## src/rtl/keypad_pkg.sv

```systemverilog
`default_nettype none
// ============================================================================
// Module      : keypad_pkg
// Description : Shared keypad constants, debounce FSM encoding, segment blank.
// Revision    : 1.0 - initial release
// ============================================================================
package keypad_pkg;

    localparam logic [3:0] KEY_BKSP  = 4'hE;
    localparam logic [3:0] KEY_CLR   = 4'hF;
    localparam logic [7:0] SEG_BLANK = 8'hFF;

    typedef enum logic [1:0] {
        IDLE     = 2'd0,
        DEBOUNCE = 2'd1,
        APPLY    = 2'd2,
        HELD     = 2'd3
    } kb_state_t;

    function automatic logic is_digit(input logic [3:0] code);
        return (code <= 4'd9);
    endfunction

endpackage
`default_nettype wire

```

## src/rtl/seg7_decode.sv

```systemverilog
`default_nettype none
// ============================================================================
// Module      : seg7_decode
// Description : BCD + blank flag to active-low {dp,g,f,e,d,c,b,a} pattern.
// Revision    : 1.0 - initial release
// ============================================================================
module seg7_decode
    import keypad_pkg::*;
(
    input  logic [3:0] bcd,
    input  logic       blank,
    output logic [7:0] seg
);

    always_comb begin
        seg = SEG_BLANK;
        if (!blank) begin
            case (bcd)
                4'd0:    seg = 8'hC0;
                4'd1:    seg = 8'hF9;
                4'd2:    seg = 8'hA4;
                4'd3:    seg = 8'hB0;
                4'd4:    seg = 8'h99;
                4'd5:    seg = 8'h92;
                4'd6:    seg = 8'h82;
                4'd7:    seg = 8'hF8;
                4'd8:    seg = 8'h80;
                4'd9:    seg = 8'h90;
                default: seg = SEG_BLANK;
            endcase
        end
    end

endmodule
`default_nettype wire

```

## src/rtl/key_digit_buffer.sv

```systemverilog
`default_nettype none
// ============================================================================
// Module      : key_digit_buffer
// Description : Debounced keypad entry into a BCD buffer with muxed 7-seg drive.
// Revision    : 1.0 - initial release
// ============================================================================
module key_digit_buffer
    import keypad_pkg::*;
#(
    parameter int NUM_DIGITS      = 4,
    parameter int DEBOUNCE_CYCLES = 4,
    parameter int SCAN_DIV        = 1000
) (
    input  logic                              clk,
    input  logic                              rst_n,
    input  logic                              key_valid,
    input  logic [3:0]                        key_code,
    output logic                              key_event,
    output logic [4*NUM_DIGITS-1:0]           digits,
    output logic [$clog2(NUM_DIGITS+1)-1:0]   digit_count,
    output logic [NUM_DIGITS-1:0]             seg_sel,
    output logic [7:0]                        codeout
);

    localparam int CNT_W = $clog2(DEBOUNCE_CYCLES + 1);
    localparam int CW    = $clog2(NUM_DIGITS + 1);
    localparam int IDX_W = $clog2(NUM_DIGITS);
    localparam int DIV_W = (SCAN_DIV > 1) ? $clog2(SCAN_DIV) : 1;

    localparam logic [CNT_W-1:0] C_CNT_LAST = CNT_W'(DEBOUNCE_CYCLES - 1);
    localparam logic [CW-1:0]    C_FULL     = CW'(NUM_DIGITS);
    localparam logic [IDX_W-1:0] C_IDX_LAST = IDX_W'(NUM_DIGITS - 1);
    localparam logic [DIV_W-1:0] C_DIV_LAST = DIV_W'(SCAN_DIV - 1);

    kb_state_t                r_state, w_state_nxt;
    logic [CNT_W-1:0]         r_cnt, w_cnt_nxt;
    logic [3:0]               r_code, w_code_nxt;
    logic                     r_key_event;
    logic [4*NUM_DIGITS-1:0]  r_digits;
    logic [CW-1:0]            r_count;
    logic [DIV_W-1:0]         r_div;
    logic [IDX_W-1:0]         r_idx;
    logic [NUM_DIGITS-1:0]    r_seg_sel;
    logic [7:0]               r_codeout;
    logic [3:0]               w_cur_digit;
    logic                     w_blank;
    logic [7:0]               w_seg;

    // ---------------- debounce FSM ----------------
    always_ff @(posedge clk or negedge rst_n) begin
        if (!rst_n) begin
            r_state <= IDLE;
            r_cnt   <= '0;
            r_code  <= '0;
        end else begin
            r_state <= w_state_nxt;
            r_cnt   <= w_cnt_nxt;
            r_code  <= w_code_nxt;
        end
    end

    // r_cnt counts stable press samples in DEBOUNCE and low samples in HELD
    always_comb begin
        w_state_nxt = r_state;
        w_cnt_nxt   = r_cnt;
        w_code_nxt  = r_code;
        case (r_state)
            IDLE: begin
                if (key_valid) begin
                    w_code_nxt  = key_code;
                    w_cnt_nxt   = CNT_W'(1);
                    w_state_nxt = (DEBOUNCE_CYCLES <= 1) ? APPLY : DEBOUNCE;
                end
            end
            DEBOUNCE: begin
                if (!key_valid) begin
                    w_state_nxt = IDLE;
                    w_cnt_nxt   = '0;
                end else if (key_code != r_code) begin
                    w_code_nxt = key_code;
                    w_cnt_nxt  = CNT_W'(1);
                end else if (r_cnt == C_CNT_LAST) begin
                    w_state_nxt = APPLY;
                    w_cnt_nxt   = '0;
                end else begin
                    w_cnt_nxt = r_cnt + CNT_W'(1);
                end
            end
            APPLY: begin
                w_state_nxt = HELD;
                w_cnt_nxt   = '0;
            end
            HELD: begin
                if (key_valid) begin
                    w_cnt_nxt = '0;
                end else if (r_cnt == C_CNT_LAST) begin
                    w_state_nxt = IDLE;
                    w_cnt_nxt   = '0;
                end else begin
                    w_cnt_nxt = r_cnt + CNT_W'(1);
                end
            end
            default: begin
                w_state_nxt = IDLE;
                w_cnt_nxt   = '0;
            end
        endcase
    end

    // ---------------- entry buffer ----------------
    always_ff @(posedge clk or negedge rst_n) begin
        if (!rst_n) begin
            r_key_event <= 1'b0;
            r_digits    <= '0;
            r_count     <= '0;
        end else begin
            r_key_event <= 1'b0;
            if (r_state == APPLY) begin
                if (is_digit(r_code)) begin
                    r_digits    <= {r_digits[4*NUM_DIGITS-5:0], r_code};
                    r_key_event <= 1'b1;
                    if (r_count != C_FULL)
                        r_count <= r_count + CW'(1);
                end else if (r_code == KEY_BKSP) begin
                    r_digits    <= r_digits >> 4;
                    r_key_event <= 1'b1;
                    if (r_count != '0)
                        r_count <= r_count - CW'(1);
                end else if (r_code == KEY_CLR) begin
                    r_digits    <= '0;
                    r_count     <= '0;
                    r_key_event <= 1'b1;
                end
            end
        end
    end

    // ---------------- display scan ----------------
    assign w_cur_digit = r_digits[4*r_idx +: 4];
    // An empty buffer still shows a single "0" at position 0
    assign w_blank = (int'(r_idx) >= int'(r_count)) && !((r_idx == '0) && (r_count == '0));

    seg7_decode u_seg7_decode (
        .bcd   (w_cur_digit),
        .blank (w_blank),
        .seg   (w_seg)
    );

    always_ff @(posedge clk or negedge rst_n) begin
        if (!rst_n) begin
            r_div     <= '0;
            r_idx     <= '0;
            r_seg_sel <= ~NUM_DIGITS'(1);
            r_codeout <= SEG_BLANK;
        end else begin
            if (r_div == C_DIV_LAST) begin
                r_div <= '0;
                r_idx <= (r_idx == C_IDX_LAST) ? '0 : r_idx + IDX_W'(1);
            end else begin
                r_div <= r_div + DIV_W'(1);
            end
            r_seg_sel <= ~(NUM_DIGITS'(1) << r_idx);
            r_codeout <= w_seg;
        end
    end

    assign key_event   = r_key_event;
    assign digits      = r_digits;
    assign digit_count = r_count;
    assign seg_sel     = r_seg_sel;
    assign codeout     = r_codeout;

endmodule
`default_nettype wire

```

## config.mk

```make
export PLATFORM = asap7
export DESIGN_NAME = key_digit_buffer
export DESIGN_NICKNAME = d
export VERILOG_FILES = /design/src/rtl/keypad_pkg.sv /design/src/rtl/seg7_decode.sv /design/src/rtl/key_digit_buffer.sv
export SDC_FILE = /design/constraint.sdc
export NUM_CORES = 1
export LEC_CHECK = 0
export ABC_AREA = 1
export BUFFER_PORTS_ARGS = -buffer_cell BUFx2_ASAP7_75t_R
export CAP_MARGIN = 10
export CORE_MARGIN = 1.5
export CORE_UTILIZATION = 40
export CORNER = BC
export CTS_BUF_LIST = BUFx8_ASAP7_75t_R
export DETAILED_ROUTE_END_ITERATION = 8
export PLACE_DENSITY = 0.72
export SYNTH_ARGS = -nofsm -noshare
export SYNTH_HDL_FRONTEND = slang
export SYNTH_HIERARCHICAL = 1
export SYNTH_MINIMUM_KEEP_SIZE = 0
export SYNTH_SLANG_ARGS = --single-unit
```

## constraint.sdc

```tcl
# times in ps, capacitances in fF
create_clock -name clk -period 200 [get_ports clk]
set_clock_uncertainty 10 [all_clocks]
set_input_delay 0 -clock clk [delete_from_list [all_inputs] [get_ports clk]]
set_output_delay 0 -clock clk [all_outputs]
set_load 2 [all_outputs]
```

### After elaboration in Yosys (flattened, before gate mapping)

Memories as Yosys holds them, arrays and structs flattened.
Index checks and enable logic that the tools add are counted.

* register bits after elaboration: 53
* memory bits (read-only): 112
* input port bits: 7
* output and inout bits: 32
* word-level logic and storage cells: 85
* memories: 1

* $add $sub $neg: 5
* magnitude comparators: 2
* equality and inequality tests: 19
* shift operators: 2
* mux-type cells: 32
* bitwise logic cells: 1
* reduce and logical (&&, ||, !) cells: 13

Memory list
* (no name shown): depth 16, width 7, rd ports 1, clocked after Yosys merged registers in 0, wr ports 0, RTL line seg7_decode.sv:18 `case (bcd)`

Operator list (number)
* two-way mux 16 bit: 3
* two-way mux 3 bit: 10
* variable part select 16 x 5 -> 4 bit: 1
* two-way mux 2 bit: 7
* two-way mux 4 bit: 3
* one-hot mux 3 bit (4 select lines): 1
* adder 10 x 1 -> 10 bit, second input constant: 1
* equality test 10 bit, second input constant: 1
* two-way mux 10 bit: 1
* != test 2 bit, second input constant: 5
* != test 3 bit, second input constant: 3
* equality test 4 bit, second input constant: 2
* two-way mux 8 bit: 1
* one-hot mux 2 bit (4 select lines): 1
* one-hot mux 4 bit (2 select lines): 1
* AND reduction 4 bit: 2
* adder 3 x 1 -> 3 bit, second input constant: 2
* equality test 2 bit, second input constant: 3
* nonzero test 3 bit: 2
* AND reduction 5 bit: 1
* less-or-equal comparator 4 bit, second input constant: 1
* zero test 2 bit: 2
* two-way mux 1 bit: 4
* != test 4 bit: 1
* 14 further kinds: 15

### Logic depth before layout (Yosys ltp)

* depth in word-level cells: 5
* depth in mapped cells: 9
* gate-level depth less buffers: 9

### Cells and area by module

Netlist, hierarchy kept.

By module, submodules not included
* key_digit_buffer: instances 1, cells an instance 315, area each 44.819 um^2, sequential area each 20.091 um^2
* seg7_decode: instances 1, cells an instance 26, area each 2.406 um^2, sequential area each 0.000 um^2

### Worst setup path after synthesis

No wires, ideal clock.

* kind: flip-flop to flip-flop
* start point: register r_idx[0]
* end point: register r_codeout[0] (netlist: codeout[0])
* setup time: 7.4 ps
* arrival time: 203.4 ps
* required time: 182.6 ps
* path slack: -20.8 ps
* cell stages (with the launch flop): 10
* buffers on the path: 0
* period minus slack after synthesis: 220.8 ps
* cell sequence: DFFASRHQNx1 -> INVx1 -> NOR2x1 -> AO22x1 -> AOI21x1 -> OAI21x1 -> INVx3 -> NAND2x1 -> AOI21x1 -> OAI21x1

* elaborated cells between the ends (all ways): 8
* classes of those cells: 1 x order compare; 1 x shift; 1 x mux; 4 x reduce/logical; 1 x memory

RTL lines
* from (decl): RTL line key_digit_buffer.sv:42 `logic [IDX_W-1:0] r_idx;`
* from (signal assigned): RTL line key_digit_buffer.sv:158 `r_idx <= (r_idx == C_IDX_LAST) ? '0 : r_idx + IDX_W'(1);`
* variable part select 16 x 5 -> 4 bit: RTL line key_digit_buffer.sv:139 `assign w_cur_digit = r_digits[4*r_idx +: 4];`
* via w_cur_digit[1]: RTL line key_digit_buffer.sv:45 `logic [3:0] w_cur_digit;`
* memory (16 x 7 bit)
* two-way mux 8 bit: RTL line seg7_decode.sv:17 `if (!blank) begin`
* via w_seg[0]: RTL line key_digit_buffer.sv:47 `logic [7:0] w_seg;`
* to (signal assigned): RTL line key_digit_buffer.sv:163 `r_codeout <= w_seg;`
* to (decl): RTL line key_digit_buffer.sv:44 `logic [7:0] r_codeout;`

The timed path passes the listed nets, and every way through them passes these cells.
A chain may end at the register's enable or synchronous reset.

### Worst setup path in the final report

* start point: register r_idx[0]
* end point: register r_codeout[2] (netlist: codeout[2])

Same word-level chain as after synthesis.

==> impl_results.md <==
- Status: complete, but fails checks
- Violated checks: hold timing, setup timing
- Synth top area share: 0.425
- Crit path max fanout: 6
- GRT Total Usage: 0.0564
- Die area: between 150 and 200 sq um
- Clk slew on worst S/H paths: 17 ps
- Hold Crit Class: in2reg
- Area share of xor/xnor cells in the synthesized design: 0.0509
- Largest net degree at the start of global routing: 25
- Netlist cell types: 29
- PD cells: about 40,000 nW/um^2
- # IOs: 39
- Area grow syn2layout: 24.7%
- Final RePlAce weighted congestion: about 0.54
- Drt pass-1 iters: 3
- Synth area leader: DFFASRHQNx1
- Top cells by area, synth: DFFASRHQNx1 43%, NOR2x1 8.2%, AOI21x1 7.2%, OAI21x1 6.2%, NAND2x1 5.7%
- Worst-margin pin slew: about 83 ps
- Grt total ovfl: 0
- Fillers: approximately 600
- IO Port Bufs: 38
- Final Slew Violations: 0
- Seq. cell area: about 20 sq um
- Row cnt: 39
- Top-count cell post-synth: INVx1
- Compound-Gate Fraction of Synth Area: 0.214
- Vias in the first global route: 3,103
- Clk root buf: BUFx8
- TritonCTS buffer count: 5
- Max-Cap Viols: 0
- CTS tree: built
- Sink Count: 53
- Mapped Avg Cell Area: 0.138 sq um
- ANT nets after route: 0
- RSZ-0062 raised after global routing: yes
- Dpl hpwl: 662 um
- Period utilisation layout: 1.02
- HP Start: key_code[3]
- Largest family of logic cells by synthesized area: simple AND/OR/NAND/NOR gates
- Max VDD drop: 0.0165 V
- CP Data Required Time: ~230 ps
- Place WS: -16.1 ps
- Drt initial violations: 58
- Max Fclk: between 4000 and 5000 MHz
- Register area share after synthesis: 0.425
- M4 wire length: approximately 84 um
- Inserted Diodes: 0
- Seq cells post-synth: 53
- DRC Markers: 0
- Vias: around 3,300
- Slew HR: 0.739
- First-pass GRT wire length: ~1.5 mm
- Most used DFF post-synth: DFFASRHQNx1
- WHS: -0.212 ps
- Synth Cell Area: approximately 47 sq um
- Final Hold Vio Count: 1
- M3 wire len: about 430 um
- Drt wl/cell: around 1.6 um
- Die width: around 14 um
- Critical setup path kind: reg2reg
- Setup ws final: -4.79 ps
- Post-synthesis adder-cell area fraction: 0.00278
- Most frequent cells after synthesis: 59 x INVx1, 53 x DFFASRHQNx1, 44 x NOR2x1, 31 x NAND2x1, 29 x AOI21x1
- Drt via density: roughly 5.9
- CTS Buffer Depth: 2
- Area of the multi-input gates: approximately 23 sq um
- Wl on M2: ~340 um
- Leakage: 29.7 nW
- Core area: between 100 and 150 sq um
- Crit Reg-Reg Startpoint: r_idx[0]$_DFFE_PN0P_
- Initial Utilization: 0.415
- Worst Path Arrival: approximately 230 ps
- Total routed wirelength: between 800 and 900 um
- Syn Inst Count: about 340
- Simple-Gate Fraction of Synth Area: 0.216
- Fin util: 0.518
- Synth warnings: 33
- Clock H-tree levels: 2
- CP Launch Type: register
- Min Tclk post-route: approximately 200 ps
- Post-synth ARST share: 1.00
- NumNets Final: around 480
- CP Capture Type: register
- Final Setup Violations: 7
- Share of layout cells above drive strength 1: 0.277
- Skew-Pair Late Insertion Delay: a little under 40 ps
- Worst Setup SP: r_idx[0]$_DFFE_PN0P_
- Die H: approximately 14 um
## layout make-up
class                   count  share of cell area
clock buffers               5              0.0149
clock inverters             3             0.00768
inverters                  64              0.0498
multi-input cells         209               0.391
flip-flops and latches     53               0.341
well taps                  78              0.0386
tie cells                  54              0.0401
repair buffers             85               0.117
## power breakdown
group,switching (W),internal [W]
clock network,0.000143,0.000123
logic,0.000825,0.000583
registers,0.000105,0.000553
## routing by layer
metal | up-vias | part of all wire | global-route usage
M1 | 1278 | - | -
M2 | 1793 | 0.39 | 0.133
M3 | 172 | 0.50 | 0.113
M4 | 20 | 0.098 | 0.0187
M5 | 2 | 0.013 | 0.0102
M6 | 0 | 0 | 0
M7 | - | 0 | 0
## sequential cells by signal (all words and copies together) (netlist names)
| name | cells |
|---|---|
| codeout | 8 |
| digit_count | 3 |
| digits | 16 |
| key_event | 1 |
| r_cnt | 3 |
| r_code | 4 |
| r_div | 10 |
| r_idx | 2 |
| r_state | 2 |
| seg_sel | 4 |
## timing repair
action / in CTS / in global routing
setup buffers: 5 / 2
endpoints found under the setup margin: 7 / 8
pin swaps: 3 / 3
hold buffers: 20 / 0
gates resized for setup: 1 / 1
endpoints found under the hold margin: 44 / 0
## cells by family after synthesis
family | Yosys count
simple gates | 108
flops | 53
other cells | 2
xor+xnor | 15
compound gates | 85
fa+ha+maj | 1
buf+inv | 77
## stage by stage
step           power [W]  cell area (sq um)  instances  setup TNS (ps)
6_report         0.00233               58.9        551           -26.7
5_1_grt          0.00243               58.9        551           -74.1
4_1_cts          0.00234               58.7        549           -13.5
3_5_place_dp     0.00204               55.3        516           -94.7
3_3_place_gp     0.00203               55.3        516           -68.7
2_1_floorplan    0.00178               49.6        393           -63.2
## final timing paths
path	to	slack [ps]	depth (start not counted)
setup / recovery	codeout[2]$_DFF_PN1_	-5	10
hold / removal	r_code[3]$_DFFE_PN0P_	-0.2	6
setup reg to reg	codeout[2]$_DFF_PN1_	-5	10
hold reg to reg	r_div[0]$_DFF_PN0_	26	0
max in group asynchronous	seg_sel[3]$_DFF_PN1_	130	6
min in group asynchronous	digits[4]$_DFFE_PN0P_	7	6
## cells in the final DEF, fill, tap and decap left out
master        Yosys  routed
NOR2x2            0       1
AOI211x1          1       1
INVx2             3       5
BUFx2             5      58
MAJx2             1       1
NOR3x1            1       1
INVx1            59      58
AO221x1           1       1
NAND3x1           9       9
BUFx8             0       5
AND3x1           10      10
AOI22x1          13      13
TIEHIx1           2      54
INVx3             1       2
OR2x4             1       1
AOI21x1          29      29
AO22x1            4       3
NAND2x2           0       2
NAND2x1          31      29
OR3x1             1       1
BUFx3             3      23
DFFASRHQNx1      53      53
XNOR2x2           5       5
XOR2x2           10      10
OAI21x1          25      25
BUFx10            0       1
BUFx6f            3       3
NOR2x1           44      43
INVx4             1       1
AND2x2            9       9
AO21x1           12      12
CKINVDCx5p33      0       1
AO22x2            0       1
OR2x2             2       2
## worst max-delay path, cell delays in order, from the launching register on
cell         delay [ps]
DFFASRHQNx1          54
INVx2                17
NOR2x2               13
AO22x2               21
AOI21x1              10
OAI21x1              18
INVx3                12
NAND2x2               8
AOI21x1              11
BUFx6f               18
OAI21x1               9
Note: power is estimated with default switching activity, not from simulation.
